File: config.mk
export PLATFORM = ihp-sg13g2
export DESIGN_NAME = tms1000_panel_responder
export DESIGN_NICKNAME = d
export VERILOG_FILES = /design/src/rtl/tms1000_panel_responder.sv
export SDC_FILE = /design/constraint.sdc
export NUM_CORES = 1
export LEC_CHECK = 0
export ABC_AREA = 0
export ABC_CLOCK_PERIOD_IN_PS = 9200
export BUFFER_PORTS_ARGS = -buffer_cell sg13g2_buf_2
export CAP_MARGIN = 0
export CORE_ASPECT_RATIO = 1.1
export CORE_MARGIN = 24
export CORE_UTILIZATION = 46
export DETAILED_ROUTE_END_ITERATION = 12
export PLACE_DENSITY = 0.68
export SYNTH_ARGS = -nofsm -noshare
export SYNTH_HDL_FRONTEND = slang
export SYNTH_SLANG_ARGS = --single-unit
File: constraint.sdc
create_clock -name raw_clk -period 9.2 [get_ports raw_clk]
set_input_delay 0 -clock raw_clk [delete_from_list [all_inputs] [get_ports raw_clk]]
set_output_delay 0 -clock raw_clk [all_outputs]
set_load 0.01 [all_outputs]
File: src/rtl/tms1000_panel_responder.sv
// Board-side keyboard matrix and multiplexed display for a TMS1000 core:
// debounces keys, returns K rows for strobed R columns, captures O per digit.
module tms1000_panel_responder #(
  parameter int NUM_COLS       = 11,
  parameter int TICK_DIV       = 12000,
  parameter int DEBOUNCE_TICKS = 4,
  parameter int SETTLE         = 8,
  parameter int TIMEOUT        = 60000
) (
  input  logic                  raw_clk,
  input  logic                  reset,
  input  logic [NUM_COLS-1:0]   pins_r,
  input  logic [7:0]            pins_o,
  input  logic [4*NUM_COLS-1:0] keys,
  output logic [3:0]            pins_k,
  output logic [4*NUM_COLS-1:0] deb_keys,
  output logic [8*NUM_COLS-1:0] digits,
  output logic [NUM_COLS-1:0]   digit_valid,
  output logic                  key_event,
  output logic [5:0]            key_index,
  output logic                  key_pressed
);

  localparam int NK = 4 * NUM_COLS;
  localparam int TW = (TICK_DIV > 1) ? $clog2(TICK_DIV) : 1;
  localparam int DW = $clog2(DEBOUNCE_TICKS + 1);
  localparam int SW = $clog2(SETTLE + 1);
  localparam int AW = $clog2(TIMEOUT + 1);

  logic [NUM_COLS-1:0] r_q;
  logic [7:0]          o_q;
  logic [7:0]          o_prev;
  logic [NK-1:0]       keys_q;
  logic [TW-1:0]       tick_cnt;
  logic                tick;

  logic [DW-1:0]       cnt      [NK];
  logic [DW-1:0]       cnt_next [NK];
  logic [NK-1:0]       deb_next;
  logic [NK-1:0]       flips;
  logic [5:0]          first_idx;
  logic                first_val;
  logic [3:0]          k_next;

  logic [SW-1:0]       settle   [NUM_COLS];
  logic [AW-1:0]       age      [NUM_COLS];
  logic                o_stable;
  logic [NUM_COLS-1:0] cap;

  assign tick     = (tick_cnt == TW'(TICK_DIV - 1));
  assign o_stable = (o_q == o_prev);

  always_comb begin
    deb_next  = deb_keys;
    flips     = '0;
    cnt_next  = cnt;
    first_idx = '0;
    first_val = 1'b0;
    k_next    = '0;
    if (tick) begin
      for (int i = 0; i < NK; i++) begin
        if (keys_q[i] == deb_keys[i]) begin
          cnt_next[i] = '0;
        end else if (cnt[i] == DW'(DEBOUNCE_TICKS - 1)) begin
          deb_next[i] = keys_q[i];
          cnt_next[i] = '0;
          flips[i]    = 1'b1;
        end else begin
          cnt_next[i] = cnt[i] + 1'b1;
        end
      end
    end
    // Descending scan so the lowest flipped index is the one that sticks.
    for (int i = NK - 1; i >= 0; i--) begin
      if (flips[i]) begin
        first_idx = 6'(i);
        first_val = deb_next[i];
      end
    end
    for (int c = 0; c < NUM_COLS; c++) begin
      if (r_q[c]) k_next = k_next | deb_keys[4*c +: 4];
    end
  end

  always_comb begin
    cap = '0;
    for (int c = 0; c < NUM_COLS; c++) begin
      cap[c] = r_q[c] && o_stable && (settle[c] == SW'(SETTLE - 1));
    end
  end

  // key_event is a single-cycle strobe with no back-pressure: key_index and
  // key_pressed are meaningful only in the cycle key_event is high.
  always_ff @(posedge raw_clk or posedge reset) begin
    if (reset) begin
      r_q         <= '0;
      o_q         <= '0;
      o_prev      <= '0;
      keys_q      <= '0;
      tick_cnt    <= '0;
      deb_keys    <= '0;
      key_event   <= 1'b0;
      key_index   <= '0;
      key_pressed <= 1'b0;
      pins_k      <= '0;
      digits      <= '0;
      digit_valid <= '0;
      for (int i = 0; i < NK; i++) cnt[i] <= '0;
      for (int c = 0; c < NUM_COLS; c++) begin
        settle[c] <= '0;
        age[c]    <= '0;
      end
    end else begin
      r_q         <= pins_r;
      o_q         <= pins_o;
      o_prev      <= o_q;
      keys_q      <= keys;
      tick_cnt    <= tick ? '0 : tick_cnt + 1'b1;
      deb_keys    <= deb_next;
      cnt         <= cnt_next;
      key_event   <= |flips;
      key_index   <= first_idx;
      key_pressed <= first_val;
      pins_k      <= k_next;
      for (int c = 0; c < NUM_COLS; c++) begin
        if (!r_q[c] || !o_stable) begin
          settle[c] <= '0;
        end else if (settle[c] != SW'(SETTLE)) begin
          settle[c] <= settle[c] + 1'b1;
        end
        // A capture in the same cycle as a timeout wins.
        if (cap[c]) begin
          digits[8*c +: 8] <= o_q;
          digit_valid[c]   <= 1'b1;
          age[c]           <= '0;
        end else if (age[c] != AW'(TIMEOUT)) begin
          age[c] <= age[c] + 1'b1;
          if (age[c] == AW'(TIMEOUT - 1)) begin
            digit_valid[c]   <= 1'b0;
            digits[8*c +: 8] <= '0;
          end
        end
      end
    end
  end

endmodule

==> reports/results.tsv, run 1 <==
metric	value	unit
status	finished with violations	
failing checks	max-fanout violations	
Site Rows	92	
share of layout cells above drive strength 1	0.103	
top_reg_cell synth	dfrbpq_1	
count leader, synth	dfrbpq_1	
sequential share of the synthesized area	0.561	
core area	111000	sq um
largest net degree at the start of global routing	17	
final worst path period share	0.280	
crit path kind	reg2reg	
Critical Path RT	9.41	ns
Max Clock Skew	0.0263	ns
Mapped Area	51700	sq um
Crit. End Element	flip-flop	
Worst Path Max Fanout	8	
overall die width	368	um
Slew headroom	0.749	
DR vias	21100	
Synth cell types	35	
Yosys Warn Count	1	
cells after synthesis	3009	
Layout fillers	5934	
post-CTS setup buffers	0	
Cell Pwr Density	101	nW/um^2
clock tree buffer depth	3	
Achievable Freq	388	MHz
register area	29000	sq um
GP Congestion	0.554	
Ports	220	
top cells by area, synth	dfrbpq_1 56%, nand2_1 5.4%, o21ai_1 4.7%, nor2_1 4.7%, xnor2_1 4.6%	
Hold Path Class	in2reg	
Synth top area share	0.561	
Final Hold Viols	0	
Overflow after GRT	0	
final hold slack	0.128	ns
CTS Buf Count	91	
GRT Util Overall	0.0862	
Setup-failing EPs final	0	
most frequent cells after synthesis	592 x dfrbpq_1, 388 x nand2_1, 332 x nor2_1	
Starting DRT DRC Count	1084	
max cap viols	0	
Root Driver	buf_16	
Port Buf Inserts	219	
# DRC	0	
Tmin final	2.58	ns
Fin Setup TNS	0	ns
Mapped Avg Cell Area	17.2	sq um
Avg Vias per Cell	6.39	
syn nets	3074	
nets@finish	3361	
unrepaired setup endpoints after global routing	no	
Die Area	147000	sq um
vias in the first global route	21300	
wire length per cell	29.8	um
Post-Route WL	98300	um
placed cells	3139	
Area Growth Syn to Fin	12.3	%
Worst VDD drop	2.41	mV
max-fanout violation count	1	
Chip Height	400	um
ANT nets after route	0	
Reg clk slew, reported paths	0.03	ns
CP startpoint kind	flip-flop	
initial antenna violation count	0	
Multi-input gate area	19300	sq um
antenna fix cells	0	
Arr. time, crit path	2.78	ns
first-pass detailed-route iteration total	5	
H-tree depth	4	
r2r setup slk	6.62	ns
area leader, netlist	dfrbpq_1	
dpl hpwl	76000	um
post-cts sizing count	0	
worst slew pin tran	0.629	ns
Leak Pwr	3700	nW
CTS tree	built	
Pins Over Slew Limit	0	
first-pass GRT wire length	151000	um
Skew-Pair Late Insertion Delay	0.35	ns
FF+latch count, synth	592	
n_taps	0	
CTS Sinks	592	
starting density of the core	0.466	
non-filler cells, final	3300	
[cell families (layout without fill, tap and decap cells)]
logic type / count (synthesis) / count (layout) / share of synthesized area
mux: 39 / 39 / 0.0137
simple gates: 1241 / 1241 / 0.204
xor+xnor: 261 / 261 / 0.0733
compound gates: 438 / 438 / 0.0823
flops: 592 / 592 / 0.561
buf+inv: 438 / 729 / 0.0655
[final timing paths]
check	startpoint	end	cells past startpoint
worst min register to register	o_q[6]	o_prev[6]	0
min in group asynchronous	reset	keys_q[4]	3
worst min-delay path	keys[27]	keys_q[27]	2
worst max-delay path	tick_cnt[0]	key_index[0]	11
worst max register to register	tick_cnt[0]	key_index[0]	11
max in group asynchronous	reset	digits[7]	10
[power breakdown]
| group | total (mW) | internal (mW) | switching (mW) |
|---|---|---|---|
| sequential | 3.49 | 3.47 | 0.0144 |
| combinational | 0.0950 | 0.0363 | 0.0584 |
| clock | 2.29 | 1.53 | 0.760 |
[worst max-delay path: stages, from the launching register on]
cell      delay [ns]
dfrbpq_1        0.22
and4_1          0.21
nand4_1         0.31
nor2_2          0.27
buf_1           0.22
buf_1           0.24
buf_1           0.21
buf_1           0.19
buf_1           0.22
nand2_1         0.14
o21ai_1         0.15
o21ai_1         0.07
[metal layers]
layer	track usage	routed length, um
Metal2	0.218	52400
Metal3	0.133	42500
Metal4	0.00298	3240
Metal5	0	49
[metrics by stage]
step                      total power [mW]  cell area (sq um)   util  setup slack (ns)
after floorplan                       3.60              51700      -              4.00
after global placement                3.59              52600  0.474              6.73
after detailed placement              3.59              52600  0.474              6.64
after CTS                             5.90              58000  0.523              6.59
after global routing                  6.00              58000  0.523              6.27
final                                 5.87              58000  0.523              6.62
[state kept, by name, indices dropped and copies added (netlist names)]
name,flops
tick_cnt,14
digits,88
o_q,8
key_event,1
digit_valid,11
keys_q,44
r_q,11
o_prev,8
settle,44
key_index,6
deb_keys,44
cnt,132
pins_k,4
age,176
key_pressed,1
[cell type report]
class | instances | share of cell area
inverters | 138 | 0.0130
flip-flops and latches | 592 | 0.500
clock buffers | 97 | 0.0758
multi-input cells | 1979 | 0.333
repair buffers | 494 | 0.0787
[what timing repair did]
| action | in CTS | in global routing |
|---|---|---|
| hold buffers | 64 | 0 |
| setup endpoints to repair | 0 | 0 |
| hold endpoints to repair | 68 | 0 |
[cell usage in the layout (no fill, tap or decap), types with 9 or more instances in the layout]
cell type        n
or3_1            9
a21oi_1         84
nand4_1         37
xor2_1          96
or2_1           14
dlygate4sd3_1   64
mux2_1          39
nor3_1          84
buf_1          211
nand2_1        388
nor4_1          40
and3_1          21
a22oi_1         34
a221oi_1        12
xnor2_1        165
inv_1          137
nand2b_1        68
nand3b_1        34
a21o_1          42
nor3_2          11
dfrbpq_1       592
buf_16          97
and4_1          11
and2_1          25
nor2b_1         80
nor2_1         332
o21ai_1        266
nand3_1         69
buf_2          219
(Power assumes the default switching activity.)
==> run 2, diff against run 1 <==
- ABC_CLOCK_PERIOD_IN_PS: 9200 -> 2200
- clock period: 9.2 -> 2.2 ns (I/O delays scaled with it)
==> run 2 against run 1 <==
Effect of this change:
- routed wire length increased by 0.12%
- fmax up 28%
- sequential share of layout area shrank 0.37 points
- sequential cell count stayed put
- clock power increased to 4.2 times the previous value
- hold slack worse by 0.073 ns
- critical endpoint is now key_pressed
- total power grew to 4.2 times the previous value
- via count increased by 1.2%
- the flow still finishes with violations (max-fanout violations)
- setup slack lost 6.4 ns
- design area is 0.74% higher
- critical path depth rose by 2
==> reports/results.tsv, run 2 (synthesis gave the netlist of run 1 again) <==
metric	value	unit	change
antenna fix cells	0		unchanged
internal power	21.1	mW	+320%
critical path's top delay family	simple AND/OR/NAND/NOR gates		
Root Driver	buf_16		
Net Sw Power	3.50	mW	+320%
Overflow after GRT	0		unchanged
Layout fillers	5906		-0.47%
starting density of the core	0.466		unchanged
share of layout cells above drive strength 1	0.106		+0.00330
Avg Vias per Cell	6.37		-0.28%
ANT nets after route	0		unchanged
Worst Path Max Fanout	8		unchanged
WP buf/inv	3		-2
most frequent cells in the layout	592 x dfrbpq_1, 388 x nand2_1, 332 x nor2_1, 266 x o21ai_1, 244 x buf_1		
Sw Share	0.143		+0.000699
Metal4 wire length	3040	um	-6.0%
Post-Route WL	98400	um	+0.12%
largest net degree at the start of global routing	17		unchanged
Final Hold Viols	0		unchanged
CTS Sinks	592		unchanged
Leak Pwr	3670	nW	-0.59%
Achievable Freq	498	MHz	+28%
CTS Buf Count	91		unchanged
Slew headroom	0.832		+0.0824
core area	111000	sq um	unchanged
post-cts sizing count	0		unchanged
CTS tree	built		
H-tree depth	4		unchanged
CP max stage cell	dfrbpq_1		
Chip Height	400	um	unchanged
commonest non-fill, non-tap cell in the layout	dfrbpq_1		
Metal4 Use GR	0.00135		-0.00163
Pins Over Slew Limit	0		unchanged
max cap viols	0		unchanged
register area	29000	sq um	unchanged
GRT Metal3 Usage	0.137		+0.00390
Slowest Stage Delay on Critical Path	0.22	ns	-0.09 ns
Site Rows	92		unchanged
status	finished with violations		
crit-path cells	and4_1 > and4_1 > nand2_2 > buf_8 > buf_2 > buf_1 > or3_1 > nor4_1 > o21ai_1 > nand2_1 > a21o_1 > o21ai_1 > a21oi_1		
wire length per cell	29.4	um	-1.3%
gr busiest metal	Metal2		
sequential power share	0.593		about the same
crit path kind	reg2reg		
Port Buf Inserts	219		unchanged
CP startpoint kind	flip-flop		
overall die width	368	um	unchanged
Skew-Pair Late Insertion Delay	0.33	ns	-0.02 ns
Cell Pwr Density	421	nW/um^2	+320%
GP Congestion	0.567		+2.3%
initial antenna violation count	0		unchanged
Area Growth Syn to Fin	13.1	%	
dpl hpwl	76700	um	+0.93%
vias in the first global route	21500		+1.0%
failing checks	max-fanout violations		
Crit. End Element	flip-flop		
nets@finish	3409		+1.4%
max reg flops	176		unchanged
clock tree buffer depth	3		unchanged
Fin Setup TNS	0	ns	unchanged
biggest regs	age (176), cnt (132), digits (88)		
first-pass detailed-route iteration total	7		+2
Metal3 wire length	43300	um	+1.8%
Setup-failing EPs final	0		unchanged
Hold Path Class	in2async		
DR vias	21300		+1.2%
Worst VDD drop	13.4	mV	+460%
Die Area	147000	sq um	unchanged
Critical Path RT	2.40	ns	-7.01 ns
Ports	220		unchanged
Tot Pwr	24.6	mW	+320%
WL Metal2	52000	um	-0.78%
GRT Util Overall	0.0862		about the same
# DRC	0		unchanged
first-pass GRT wire length	152000	um	about the same
final worst path period share	0.913		+0.633
combinational share of power	0.017		about the same
clock network power share	0.390		about the same
Starting DRT DRC Count	1099		+1.4%
Tmin final	2.01	ns	-0.566 ns
Top reg by flops	age		
global routing usage on Metal2	0.214		-0.00344
n_taps	0		unchanged
max-fanout violation count	1		unchanged
Arr. time, crit path	2.21	ns	-0.57 ns
worst slew pin tran	0.422	ns	-0.207 ns
unrepaired setup endpoints after global routing	no		
Reg clk slew, reported paths	0.02	ns	about the same
Multi-input gate area	19300	sq um	unchanged
Max Clock Skew	0.00778	ns	-0.0186 ns
## run 2: cell types whose count changed in the layout (fill, tap and decap cells not counted)
cell,delta
inv_2,-1
buf_4,+1
inv_8,+1
buf_1,+33
dlygate4sd3_1,-1
buf_2,+12
buf_8,+3
## run 2: metrics by stage
step	util	hold slack [ns]	instance area, sq um	worst slack (ns)	instances
finish	0.526	0.0546	58400	0.190	3348
global route	0.526	0.0263	58400	0.00384	3348
CTS	0.526	0.0365	58400	0.196	3348
detailed placement	0.478	0.0913	53000	0.217	3188
global placement	0.478	0.0916	53000	0.223	3188
floorplan	-	0.0322	51700	0.421	3009
## run 2: area by class of cell
type,count,area share
Clock buffer,97,0.0753
Inverter,138,0.0131
Multi-Input combinational cell,1979,0.330
Sequential cell,592,0.496
Timing Repair Buffer,542,0.0852
## run 2: layer usage
metal / share of wire / vias up
Metal5: 0.000061 / -
Metal2: 0.53 / 9904
Metal3: 0.44 / 483
Metal4: 0.031 / 4
Metal1: - / 10900
## run 2: path summary, 6_finish.rpt
check | from | slack [ns] | cells past startpoint | to
max in group asynchronous | reset | 1.43 | 6 | settle[24]
min | reset | 0.05 | 3 | settle[36]
max | tick_cnt[0] | 0.19 | 13 | key_pressed
max reg2reg | tick_cnt[0] | 0.19 | 13 | key_pressed
min in group raw_clk | keys[2] | 0.13 | 2 | keys_q[2]
min reg2reg | cnt[41] | 0.27 | 2 | cnt[41]
## run 2: power groups by stage
stage | clock [mW] | sequential (mW) | combinational, mW
after floorplan | 0 | 14.7 | 0.190
final | 9.59 | 14.6 | 0.413
after global routing | 10.1 | 14.6 | 0.457
after global placement | 0 | 14.7 | 0.337
after CTS | 9.69 | 14.6 | 0.419
after detailed placement | 0 | 14.7 | 0.347
## run 2: worst min-delay path: cells and delay by family
family	cells	cell delay [ns]
buffers and inverters	3	0.26
## run 2: timing repair
item                      CTS  global route
hold endpoints to repair   63             0
hold buffers               63             0
setup buffers               0             0
